### config.mk
export PLATFORM = asap7
export DESIGN_NAME = xor_fold_acc
export DESIGN_NICKNAME = d
export VERILOG_FILES = /design/src/rtl/xor_fold_acc.sv
export SDC_FILE = /design/constraint.sdc
export NUM_CORES = 1
export LEC_CHECK = 0
export BUFFER_PORTS_ARGS = -buffer_cell BUFx2_ASAP7_75t_R
export CELL_PAD_IN_SITES_DETAIL_PLACEMENT = 1
export CELL_PAD_IN_SITES_GLOBAL_PLACEMENT = 1
export CORE_ASPECT_RATIO = 0.9
export CORE_MARGIN = 2
export CORE_UTILIZATION = 37
export CORNER = TC
export CTS_BUF_LIST = BUFx4_ASAP7_75t_R BUFx8_ASAP7_75t_R
export CTS_CLUSTER_DIAMETER = 8
export DETAILED_ROUTE_END_ITERATION = 16
export GPL_ROUTABILITY_DRIVEN = 0
export PLACE_DENSITY = 0.8
export SETUP_SLACK_MARGIN = 40.0
export SYNTH_ARGS = -nofsm -noshare
export SYNTH_HDL_FRONTEND = slang
export SYNTH_SLANG_ARGS = --single-unit
### constraint.sdc
# times in ps, capacitances in fF
create_clock -name clk -period 300 [get_ports clk]
set_input_delay 15 -clock clk [delete_from_list [all_inputs] [get_ports clk]]
set_output_delay 15 -clock clk [all_outputs]
set_load 2 [all_outputs]
### src/rtl/xor_fold_acc.sv
// XOR-fold accumulator: folds each channel's DATA_W word down to OUT_W bits, either per beat
// or XOR-accumulated across a frame, with a single-entry valid/ready output register.
module xor_fold_acc #(
    parameter int unsigned DATA_W = 16,
    parameter int unsigned OUT_W  = 8,
    parameter int unsigned NCH    = 2,
    parameter int unsigned CNT_W  = 8
) (
    input  logic                  clk,
    input  logic                  rst_n,
    input  logic                  mode,
    input  logic                  in_valid,
    output logic                  in_ready,
    input  logic                  in_last,
    input  logic [NCH*DATA_W-1:0] in_data,
    output logic                  out_valid,
    input  logic                  out_ready,
    output logic [NCH*OUT_W-1:0]  out_data,
    output logic [CNT_W-1:0]      out_count
);

    localparam int unsigned NFOLD = DATA_W / OUT_W;

    typedef enum logic {
        IDLE,
        ACC
    } state_t;

    state_t                 state_q, state_d;
    logic [NCH*OUT_W-1:0]   acc_q, acc_d;
    logic [CNT_W-1:0]       cnt_q, cnt_d;
    logic                   out_valid_q, out_valid_d;
    logic [NCH*OUT_W-1:0]   out_data_q, out_data_d;
    logic [CNT_W-1:0]       out_count_q, out_count_d;

    logic [NCH*OUT_W-1:0]   fold_w;
    logic [CNT_W-1:0]       cnt_inc;
    logic                   accept;

    assign in_ready  = !out_valid_q || out_ready;
    assign accept    = in_valid && in_ready;
    assign out_valid = out_valid_q;
    assign out_data  = out_data_q;
    assign out_count = out_count_q;

    always_comb begin
        fold_w = '0;
        for (int unsigned c = 0; c < NCH; c++) begin
            for (int unsigned k = 0; k < NFOLD; k++) begin
                fold_w[c*OUT_W +: OUT_W] ^= in_data[c*DATA_W + k*OUT_W +: OUT_W];
            end
        end
    end

    assign cnt_inc = (cnt_q == '1) ? cnt_q : cnt_q + CNT_W'(1);

    // ACC is only ever entered in mode 1, so the latched frame mode is implied by the state.
    always_comb begin
        state_d     = state_q;
        acc_d       = acc_q;
        cnt_d       = cnt_q;
        out_valid_d = out_valid_q && !out_ready;
        out_data_d  = out_data_q;
        out_count_d = out_count_q;
        if (accept) begin
            case (state_q)
                IDLE: begin
                    if (!mode || in_last) begin
                        out_data_d  = fold_w;
                        out_count_d = CNT_W'(1);
                        out_valid_d = 1'b1;
                    end else begin
                        acc_d   = fold_w;
                        cnt_d   = CNT_W'(1);
                        state_d = ACC;
                    end
                end
                ACC: begin
                    if (in_last) begin
                        out_data_d  = acc_q ^ fold_w;
                        out_count_d = cnt_inc;
                        out_valid_d = 1'b1;
                        acc_d       = '0;
                        cnt_d       = '0;
                        state_d     = IDLE;
                    end else begin
                        acc_d = acc_q ^ fold_w;
                        cnt_d = cnt_inc;
                    end
                end
                default: state_d = IDLE;
            endcase
        end
    end

    always_ff @(posedge clk or negedge rst_n) begin
        if (!rst_n) begin
            state_q     <= IDLE;
            acc_q       <= '0;
            cnt_q       <= '0;
            out_valid_q <= 1'b0;
            out_data_q  <= '0;
            out_count_q <= '0;
        end else begin
            state_q     <= state_d;
            acc_q       <= acc_d;
            cnt_q       <= cnt_d;
            out_valid_q <= out_valid_d;
            out_data_q  <= out_data_d;
            out_count_q <= out_count_d;
        end
    end

endmodule
# == Word-level counts from Yosys, hierarchy flattened ==
# Index checks and enable logic that the tools add are counted.
# totals
ff_bits,50
input_bits,38
output_inout_bits,26
elab_cells,44
# op_classes
n_addsub,1
eq_ne,4
mux,20
bitwise_logic,4
n_reduce_logical,9
# op_table
op,n
16-bit 2-to-1 mux,4
16-bit one-hot mux with 2 select lines,2
8-bit 2-to-1 mux,5
8-bit one-hot mux with 2 select lines,2
16-bit bitwise XOR,1
8-bit bitwise XOR,2
"8-bit by 1-bit adder with 8-bit output, second input constant",1
"8-bit == test, second input constant",1
"2-bit inequality test, second input constant",3
1-bit 2-to-1 mux,5
1-bit one-hot mux with 2 select lines,2
1-bit zero test,3
3-bit AND reduction,1
1-bit logical AND,2
1-bit logical OR,2
2-bit AND reduction,1
1-bit NOT,1

# == Depth between registers and ports, before layout ==
# Gate-level depths: netlist of the first run.
# depth
depth_word,5
depth_mapped,6
depth_no_buf,4

# == Worst setup path after synthesis of the first run ==
# OpenSTA, ideal clock, no wires.
# synth_path
kind,register to register
from,reg cnt_q[2]
to,reg cnt_q[6]
setup_time_ps,8.7
arrival_time_ps,242.8
required_time_ps,291.3
slack_ps,48.5
path_stages_with_launch,6
path_buffers,1
synth_period_minus_slack_ps,251.5
cell_sequence,DFFASRHQNx1 > OR4x1 > BUFx6f > OR4x1 > OR2x2 > AO32x1
# synth_via
elab_chain_cells,4
word_cells_on_any_way,5
classes_between,1 x add/sub; 1 x eq/ne; 3 x mux
# synth_lines
item,line_no,text
"start, declared",31,"logic [CNT_W-1:0] cnt_q, cnt_d;"
"start signal, assigned",107,cnt_q <= cnt_d;
8-bit by 1-bit adder with 8-bit output / 8-bit == test (equally long branches),55,assign cnt_inc = (cnt_q == '1) ? cnt_q : cnt_q + CNT_W'(1);
8-bit 2-to-1 mux (*),55,
8-bit 2-to-1 mux (*),79,if (in_last) begin
8-bit one-hot mux with 2 select lines (*),66,case (state_q)
# Mark *: on every way between the ends. The rest lies on a longest branch, timed or not.
# A chain may end at the register's enable or synchronous reset.

# == Worst setup path after layout of the first run ==
# layout_path
from,reg state_q
to,reg acc_q[6]
# layout_via
elab_chain_cells,3
word_cells_on_any_way,4
classes_between,1 x eq/ne; 1 x mux; 1 x bitwise; 1 x reduce/logical
# layout_lines
item,line_no,text
"start, declared",29,"state_t state_q, state_d;"
"start signal, assigned",105,state_q <= state_d;
1-bit NOT,-,
2-bit inequality test (no line),-,
2-bit AND reduction (no line),-,
"end signal, assigned",99,acc_q <= '0;
"end signal, assigned",106,acc_q <= acc_d;
"end, declared",30,"logic [NCH*OUT_W-1:0] acc_q, acc_d;"
# Parallel ways exist; a longest one is shown, timed or not.

==> results.tsv, run 1 <==
metric	value	unit
first-pass GRT wire length	1640	µm
Least-Margin Pin Slew	237	ps
Worst Skew	3.61	ps
Sum Neg Setup Slack	0	ps
Warnings, synthesis	1	
Worst-path clk slew	27	ps
Skew-Pair Late Insertion Delay	60	ps
Iteration-0 DRC Markers	119	
via count	3303	
CTS tree	built	
Final Hold Slack	6.33	ps
critical path type	reg2reg	
vias in the first global route	3257	
Die Wd	15.6	µm
Max Slew Vio Count	0	
dominant cell type by area after synthesis	DFFASRHQNx1	
CP max FO	18	
1st-pass router iterations	4	
Max Freq	4.06	GHz
# port buffers	63	
die area	224	µm²
gr usage total	0.0567	
ratio of cells with drive above 1 in the final layout	0.425	
ANT nets after route	0	
Placeable Area	115	µm²
Leak	37.9	nW
Syn Std Cell Area	44.5	µm²
CP startpoint kind	flip-flop	
RSZ-0062 raised after global routing	no	
Nets	479	
Cell Pwr Density	11800	nW/µm²
clock period minus worst slack	246	ps
grt total ovfl	0	
antenna cells	0	
Setup crit end	acc_q[6]$_DFFE_PN0P_	
row count	37	
Post-Route WL	1030	µm
CTS H-Tree Depth	2	
largest net degree at the start of global routing	51	
worst hold-check path type	in2async	
Initial Utilization	0.387	
# DRC	0	
RR Endpoint	acc_q[6]$_DFFE_PN0P_	
top cell type's share of synthesized area	0.426	
Sink Count	50	
outcome	finished, final reports clean	
crit end category	flip-flop	
Final period util	0.821	
Worst R2R Path Depth	5	
slack of the worst reg-to-reg path	54	ps
CTS Buf Count	5	
FILL cells	795	
DP HPWL	767	µm
DR vias/cell	6.40	
syn_area_per_cell	0.142	µm²
Seq cells post-synth	50	
final-report hold violation count	0	
Top Ports	64	
Synth area leaders	DFFASRHQNx1 43%, XNOR2x2 6.5%, AO222x2 5.9%	
setup violators final	0	
routed length per instance	2.00	µm
Critical R2R Launch	state_q$_DFFE_PN0P_	
max-cap check violation count	0	
Cells after Synth	313	
Clock Root Buffer	BUFx4	
Die Y	14.4	µm
Cell variety after synth	25	
worst path arrival time	301	ps
Worst Path Required	355	ps
Max IR drop VDD	2820	µV
Seq/Total Area, Yosys	0.426	
Worst setup startpoint	state_q$_DFFE_PN0P_	
Synth-to-Final Area Change	24.3	%
Slew headroom	0.259	
Max clock buf depth	2	
-- metrics by stage --
stage	power [mW]	setup WS, ps	std cells	cell area, µm²	utilization
floorplan	0.471	48.5	362	46.6	-
global placement	0.532	36.4	493	53.1	0.462
detailed placement	0.537	28.7	493	53.1	0.462
CTS	0.656	41.6	512	54.9	0.477
global route	0.681	44.5	516	55.3	0.481
finish	0.653	53.8	516	55.3	0.481
-- power breakdown --
| group | switching, mW | internal, mW | total [mW] |
|---|---|---|---|
| clock network | 0.0639 | 0.0482 | 0.112 |
| registers | 0.0313 | 0.220 | 0.251 |
| logic | 0.132 | 0.157 | 0.290 |
-- synthesized netlist by cell type (all sizes together) --
| master | count |
|---|---|
| INV | 51 |
| OA21 | 8 |
| OAI21 | 5 |
| OR5 | 1 |
| XNOR2 | 18 |
| BUF | 18 |
| OR2 | 19 |
| AO221 | 4 |
| OR4 | 5 |
| OR3 | 4 |
| AO222 | 15 |
| NAND2 | 7 |
| TIEHI | 1 |
| OA211 | 1 |
| AND3 | 19 |
| AO32 | 5 |
| AO21 | 24 |
| NOR2 | 21 |
| DFFASRHQN | 50 |
| AOI21 | 7 |
| AO22 | 2 |
| AND2 | 12 |
| XOR2 | 16 |
-- cell families (layout without fill, tap and decap cells) --
kind of cell           after synthesis  count (layout)  share of synthesized area
buffers and inverters               69             149                     0.0829
AND/OR/NAND/NOR                     88              88                      0.177
XOR/XNOR                            34              34                      0.123
flip-flops                          50              50                      0.426
AO/OA/AOI/OAI                       71              71                      0.191
other                                1              50                   0.000983
-- final cells by class --
type | count | area, µm² | area share
clock buffers | 7 | 0.787 | 0.0142
inverters | 51 | 2.23 | 0.0404
well taps | 74 | 2.16 | 0.0390
clock inverters | 1 | 0.0583 | 0.00106
flip-flops and latches | 50 | 19.0 | 0.343
tie cells | 50 | 2.19 | 0.0396
multi-input cells | 193 | 21.9 | 0.395
repair buffers | 90 | 7.04 | 0.127
-- critical path, cell delays in order (launching register included) --
cell         delay, ps
DFFASRHQNx1         59
BUFx3               29
BUFx6f              26
AO21x1              44
BUFx6f              32
AO222x2             45
-- state kept, by name, summed over array words and instances (netlist names) --
register,cells
out_data,16
cnt_q,8
out_count,8
acc_q,16
state_q,1
out_valid,1
-- per-layer routing --
metal / track usage / routed length, µm
M2: 0.118 / 374
M4: 0.0312 / 116
M5: 0.0195 / 44
M7: 0 / 0
M6: 0 / 0
M3: 0.110 / 494
-- how the worst min path moves through the flow --
stage                                         end  slack [ps]  cells after the start
final                     out_data[2]$_DFFE_PN0P_           6                      2
after global routing        acc_q[13]$_DFFE_PN0P_           4                      5
after CTS                     state_q$_DFFE_PN0P_         0.8                      4
after detailed placement      out_valid$_DFF_PN0_          51                      3
after global placement        out_valid$_DFF_PN0_          50                      3
after floorplan              acc_q[0]$_DFFE_PN0P_          -6                      0
-- layout by cell type, fill, tap and decap left out, types with 8 or more instances in the layout --
master / Yosys / routed
BUFx3: 0 / 18
BUFx2: 16 / 69
TIEHIx1: 1 / 50
XNOR2x2: 18 / 18
AND2x2: 12 / 12
OR2x2: 17 / 17
OA21x2: 8 / 8
XOR2x2: 16 / 16
AND3x1: 19 / 19
AO21x1: 24 / 24
AO222x2: 15 / 15
NOR2x1: 21 / 20
INVx1: 51 / 51
DFFASRHQNx1: 50 / 50
-- timing repair --
item / in CTS / in global routing
endpoints found under the hold margin: 9 / 0
pin swaps: 0 / 1
cloned: 0 / 0
hold buffers: 6 / 0
resized for setup: 1 / 0
setup buffers: 5 / 4
setup endpoints to repair: 23 / 15
No activity file was read; power rests on OpenSTA's default activity.
==> run 2, diff against run 1 <==
==> constraint.sdc (replaced) <==
# times in ps, capacitances in fF
create_clock -name clk -period 230 [get_ports clk]
set_input_delay 11.5 -clock clk [delete_from_list [all_inputs] [get_ports clk]]
set_output_delay 11.5 -clock clk [all_outputs]
set_load 2 [all_outputs]
==> run 2 against run 1 <==
  * The run now ends with negative setup slack unresolved
  * Sequential power increased by 30%
  * Design area increased by 8.7%
  * Core utilization increased by 4.2 points
  * Non-clock buffer count increased by 31
  * Routed wire length increased by 12%
  * Worst hold slack got worse by 6.3 ps
  * Highest routed layer unchanged
  * Combinational power increased by 47%
  * Die area unchanged
  * Sequential share of layout area decreased by 2.8 points
  * Via count increased by 6.5%
==> results.tsv, run 2 (synthesis gave the netlist of run 1 again) <==
metric	value	unit	change
outcome	finished, violations left		
failing checks	negative setup slack		
grt total ovfl	0		unchanged
row count	37		unchanged
Switching Share	0.349		+0.00134
critical path type	reg2reg		
Skew-Pair Late Insertion Delay	60	ps	about the same
Worst Path Required	285	ps	-70 ps
clock period minus worst slack	238	ps	-8.25 ps
antenna cells	0		unchanged
M4 WL post-DR	127	µm	+9.5%
Max Freq	4.20	GHz	+3.5%
Final period util	1.03		+0.214
non-filler instance count after layout	548		+6.2%
final-report hold violation count	0		unchanged
Nets	511		+6.7%
RSZ-0062 raised after global routing	yes		
crit-path cells	OR4x2 > OR4x1 > OR2x2 > AO32x1		
worst path bufs/invs	0		-3
first-pass GRT wire length	1760	µm	+7.1%
routed length per instance	2.10	µm	+5.0%
FILL cells	804		+1.1%
RR Endpoint	cnt_q[6]$_DFFE_PN0P_		
# DRC	0		unchanged
Least-Margin Pin Slew	79.4	ps	-158 ps
Worst Skew	4.69	ps	+1.08 ps
DP Cell Count	508		+3.0%
Worst-path clk slew	29	ps	+2 ps
Placeable Area	115	µm²	unchanged
# port buffers	63		unchanged
CTS tree	built		
ratio of cells with drive above 1 in the final layout	0.489		+0.0641
largest net degree at the start of global routing	49		-3.9%
most frequent cells in the layout	69 x BUFx2, 50 x DFFASRHQNx1, 50 x TIEHIx1		
Synth-to-Final Area Change	35.1	%	
CP max FO	6		-12
worst hold-check path type	in2async		
most common cell after layout, fill and taps aside	BUFx2		
max-cap check violation count	0		unchanged
die area	224	µm²	unchanged
Sink Count	50		unchanged
DP HPWL	802	µm	+4.6%
M3 wire len	556	µm	+13%
Max Slew Vio Count	0		unchanged
Iteration-0 DRC Markers	58		-51%
1st-pass router iterations	3		-1
Initial Utilization	0.387		unchanged
Place WS	-3.51	ps	-32.2 ps
slack of the worst reg-to-reg path	-8	ps	-62 ps
Final Hold Slack	0.0338	ps	-6.29 ps
Max IR drop VDD	4060	µV	+44%
CTS H-Tree Depth	2		unchanged
overall power	0.896	mW	+37%
fin area	60.1	µm²	+8.7%
Clock Root Buffer	BUFx4		
Worst R2R Path Depth	4		-1
Leak	46.3	nW	+22%
Cell Pwr Density	14900	nW/µm²	+26%
cell family with most CP delay	simple AND/OR/NAND/NOR gates		
Die Wd	15.6	µm	unchanged
vias in the first global route	3365		+3.3%
CP peak stage delay	66	ps	+7 ps
Top Ports	64		unchanged
Gate power share	0.477		+0.033
Slew headroom	0.752		+0.493
PnR worst setup slack	-7.93	ps	-61.7 ps
worst path arrival time	293	ps	-8 ps
CP startpoint kind	flip-flop		
crit end category	flip-flop		
CP max-delay cell	DFFASRHQNx1		
register share of total power	0.364		-0.021
Post-Route WL	1150	µm	+12%
Die Y	14.4	µm	unchanged
gr usage total	0.0603		+0.00364
placed cell areas	54.7	µm²	+3.1%
Worst setup startpoint	cnt_q[3]$_DFFE_PN0P_		
clock group share of total power	0.159		-0.013
ANT nets after route	0		unchanged
DR vias/cell	6.42		+0.26%
Critical R2R Launch	cnt_q[3]$_DFFE_PN0P_		
via count	3517		+6.5%
P_int	0.583	mW	+37%
Switching Power	0.313	mW	+38%
M2 WL	435	µm	+16%
CTS Buf Count	5		unchanged
setup violators final	8		+8
Max clock buf depth	2		unchanged
==> run 2: cell types whose count changed in the layout (fill, tap and decap cells not counted), sizes merged <==
cell / previous run / this run
AND2: 12 / 13
BUF: 97 / 127
INV: 52 / 53
==> run 2: routing by layer <==
metal / GRT usage / share of wire / up-vias
M7: 0 / 0 / -
M6: 0 / 0 / 0
M5: 0.0130 / 0.025 / 0
M4: 0.0258 / 0.11 / 33
M3: 0.123 / 0.48 / 212
M2: 0.132 / 0.38 / 1960
M1: - / - / 1312
==> run 2: how the worst max path moves through the flow <==
stage                          endpoint  slack (ps)  depth (start not counted)
3_3_place_gp   out_count[6]$_DFFE_PN0P_           4                          4
4_1_cts            cnt_q[6]$_DFFE_PN0P_          -6                          4
5_1_grt            cnt_q[6]$_DFFE_PN0P_         -12                          4
6_report           cnt_q[6]$_DFFE_PN0P_          -8                          4
2_1_floorplan      cnt_q[6]$_DFFE_PN0P_         -16                          5
3_5_place_dp       cnt_q[6]$_DFFE_PN0P_          -4                          4
==> run 2: area by class of cell <==
| type | count | area [µm²] | share of cell area |
|---|---|---|---|
| clock buffers | 6 | 0.685 | 0.0114 |
| clock inverters | 2 | 0.146 | 0.00243 |
| inverters | 51 | 2.27 | 0.0378 |
| multi-input cells | 194 | 22.5 | 0.374 |
| flip-flops and latches | 50 | 19.0 | 0.315 |
| well taps | 74 | 2.16 | 0.0359 |
| tie cells | 50 | 2.19 | 0.0364 |
| repair buffers | 121 | 11.2 | 0.187 |
==> run 2: timing repair <==
item | in CTS | in global routing
pin swaps | 28 | 16
endpoints found under the setup margin | 50 | 52
gates cloned | 7 | 1
endpoints found under the hold margin | 53 | 0
gates resized for setup | 37 | 16
setup buffers | 12 | 5
hold buffers | 7 | 0
==> run 2: through the flow <==
| step | utilization | setup TNS (ps) |
|---|---|---|
| floorplan | - | -39.7 |
| global placement | 0.476 | 0 |
| detailed placement | 0.476 | -6.80 |
| CTS | 0.514 | -13.6 |
| global route | 0.523 | -99.7 |
| finish | 0.523 | -24.2 |
==> run 2: tightest hold or removal path: stages <==
cell	delay [ps]
BUFx2	13
BUFx2	15
BUFx2	15
BUFx2	15
BUFx2	20
==> run 2: power by group through the flow <==
stage / Sequential [mW] / Combinational, mW / Clock (mW)
finish: 0.326 / 0.427 / 0.143
global placement: 0.331 / 0.374 / 0
CTS: 0.326 / 0.418 / 0.145
global route: 0.330 / 0.448 / 0.152
floorplan: 0.330 / 0.291 / 0
detailed placement: 0.333 / 0.379 / 0
==> run 3, diff against run 2 <==
--- a/config.mk
+++ b/config.mk
@@ -17,6 +17,7 @@
 export DETAILED_ROUTE_END_ITERATION = 16
 export GPL_ROUTABILITY_DRIVEN = 0
 export PLACE_DENSITY = 0.8
+export RECOVER_POWER = 25
 export SETUP_SLACK_MARGIN = 40.0
 export SYNTH_ARGS = -nofsm -noshare
 export SYNTH_HDL_FRONTEND = slang
==> run 3 against run 2 <==
  * The flow finishes with violations (negative hold slack, negative setup slack)
  * Count of clock-buffer cells in the layout unchanged
  * Core utilization down 0.11 points
  * Die area is the same
  * Power decreased by 0.11%
  * Worst hold slack worse by 0.84 ps
  * Sequential share of layout area increased by 0.069 points
  * Global-route usage stayed put
  * Critical path depth unchanged
  * Non-clock buffer count unchanged
  * First-iteration DRC count shrank 19%
  * Critical path type unchanged
  * Largest cell class unchanged
  * Highest routed layer unchanged
==> results.tsv, run 3 (synthesis gave the netlist of run 1 again) <==
metric	value	unit	change
outcome	finished, violations left		
failing checks	negative hold slack, negative setup slack		
Die Wd	15.6	µm	unchanged
max-cap check violation count	0		unchanged
Max clock buf depth	2		unchanged
Die Y	14.4	µm	unchanged
worst path arrival time	293	ps	about the same
Leak	46.1	nW	-0.52%
Least-Margin Pin Slew	218	ps	+138 ps
Post-Route WL	1150	µm	-0.26%
final-report hold violation count	2		+2
worst hold-check path type	in2async		
Slew headroom	0.320		-0.432
Final Hold Slack	-0.806	ps	-0.840 ps
FILL cells	804		unchanged
Skew-Pair Late Insertion Delay	60	ps	about the same
grt total ovfl	0		unchanged
first-pass GRT wire length	1760	µm	unchanged
Nets	511		unchanged
most frequent cells in the layout	70 x BUFx2, 50 x DFFASRHQNx1, 50 x TIEHIx1		
vias in the first global route	3365		unchanged
CTS tree	built		
M4 WL post-DR	132	µm	+3.9%
crit-path cells	OR4x2 > OR4x1 > OR2x2 > AO32x1		
Synth-to-Final Area Change	34.8	%	
area of the multi-input gates	22.5	µm²	unchanged
slack of the worst reg-to-reg path	-8	ps	about the same
Initial Utilization	0.387		unchanged
non-filler instance count after layout	548		unchanged
CP max-delay cell	DFFASRHQNx1		
RR Endpoint	cnt_q[6]$_DFFE_PN0P_		
cell family with most CP delay	simple AND/OR/NAND/NOR gates		
# port buffers	63		unchanged
PnR worst setup slack	-7.53	ps	+0.399 ps
CP max FO	6		unchanged
ANT nets after route	0		unchanged
largest net degree at the start of global routing	49		unchanged
Worst R2R Path Depth	4		unchanged
Placeable Area	115	µm²	unchanged
Sink Count	50		unchanged
Max IR drop VDD	4070	µV	+0.17%
Max Freq	4.21	GHz	+0.17%
RSZ-0062 raised after global routing	yes		
Clock Root Buffer	BUFx4		
ratio of cells with drive above 1 in the final layout	0.489		unchanged
setup violators final	7		-1
antenna cells	0		unchanged
Cell Pwr Density	14900	nW/µm²	+0.11%
row count	37		unchanged
Max Used Layer	M5		
CTS Buf Count	5		unchanged
# DRC	0		unchanged
routed length per instance	2.09	µm	-0.26%
Max Slew Vio Count	0		unchanged
FF/Latch Area	19.0	µm²	unchanged
CP peak stage delay	66	ps	about the same
CTS H-Tree Depth	2		unchanged
critical path type	reg2reg		
Final period util	1.03		-0.00173
worst path bufs/invs	0		unchanged
Critical R2R Launch	cnt_q[3]$_DFFE_PN0P_		
gr usage total	0.0603		unchanged
CP startpoint kind	flip-flop		
1st-pass router iterations	4		+1
M2 WL	431	µm	-0.92%
Place WS	-3.51	ps	unchanged
crit end category	flip-flop		
Top Ports	64		unchanged
via count	3519		+0.057%
Worst Skew	4.54	ps	-0.149 ps
die area	224	µm²	unchanged
Worst-path clk slew	29	ps	about the same
DR vias/cell	6.42		about the same
Iteration-0 DRC Markers	47		-19%
M3 wire len	553	µm	-0.54%
most common cell after layout, fill and taps aside	BUFx2		
clock period minus worst slack	238	ps	-0.399 ps
DP Cell Count	508		unchanged
DP HPWL	802	µm	unchanged
Worst Path Required	285	ps	about the same
## run 3: cell types whose count changed in the layout (fill, tap and decap cells not counted)
| cell | before | now |
|---|---|---|
| BUFx10 | 1 | 0 |
| BUFx2 | 69 | 70 |
## run 3: layout make-up
| class | count | share of cell area |
|---|---|---|
| inverter | 51 | 0.0379 |
| multi-input combinational | 194 | 0.375 |
| clock inverter | 2 | 0.00243 |
| tie | 50 | 0.0365 |
| sequential | 50 | 0.316 |
| clock buffer | 6 | 0.0114 |
| tap | 74 | 0.0360 |
| timing repair buffer | 121 | 0.185 |
## run 3: tightest hold or removal path: stages
cell,delay [ps]
BUFx2,13
BUFx2,15
BUFx2,15
BUFx2,15
BUFx2,19
## run 3: what timing repair did
item | CTS | global route
pin swaps | 28 | 16
resized for setup | 37 | 16
gates cloned | 7 | 1
hold buffers | 7 | 0
setup buffers | 12 | 5
hold endpoints to repair | 53 | 0
setup endpoints to repair | 50 | 52
## run 3: stage by stage
stage / util / hold slack, ps / cell area (µm²) / TNS (ps) / total power [mW]
after detailed placement: 0.476 / 5.71 / 54.7 / -6.80 / 0.712
after global placement: 0.476 / 5.67 / 54.7 / 0 / 0.705
final: 0.522 / -0.806 / 60.0 / -19.1 / 0.895
after floorplan: - / -9.66 / 47.2 / -39.7 / 0.621
after CTS: 0.514 / 0.0205 / 59.0 / -13.6 / 0.889
after global routing: 0.522 / -0.717 / 60.0 / -99.7 / 0.929
## run 3: worst max path at each step
stage                               endpoint                  from  cells past startpoint
finish                  cnt_q[6]$_DFFE_PN0P_  cnt_q[3]$_DFFE_PN0P_                      4
global route            cnt_q[6]$_DFFE_PN0P_  cnt_q[3]$_DFFE_PN0P_                      4
CTS                     cnt_q[6]$_DFFE_PN0P_  cnt_q[0]$_DFFE_PN0P_                      4
detailed placement      cnt_q[6]$_DFFE_PN0P_  cnt_q[3]$_DFFE_PN0P_                      4
global placement    out_count[6]$_DFFE_PN0P_  cnt_q[3]$_DFFE_PN0P_                      4
floorplan               cnt_q[6]$_DFFE_PN0P_  cnt_q[2]$_DFFE_PN0P_                      5
## run 3: report_power, final
part | switching, mW | internal [mW]
logic | 0.188 | 0.238
registers | 0.0395 | 0.287
clock network | 0.0856 | 0.0574
## run 3: per-layer routing
metal / vias to the layer above / track usage
M5: 0 / 0.0130
M3: 211 / 0.123
M6: 0 / 0
M1: 1312 / -
M2: 1965 / 0.132
M7: - / 0
M4: 31 / 0.0258
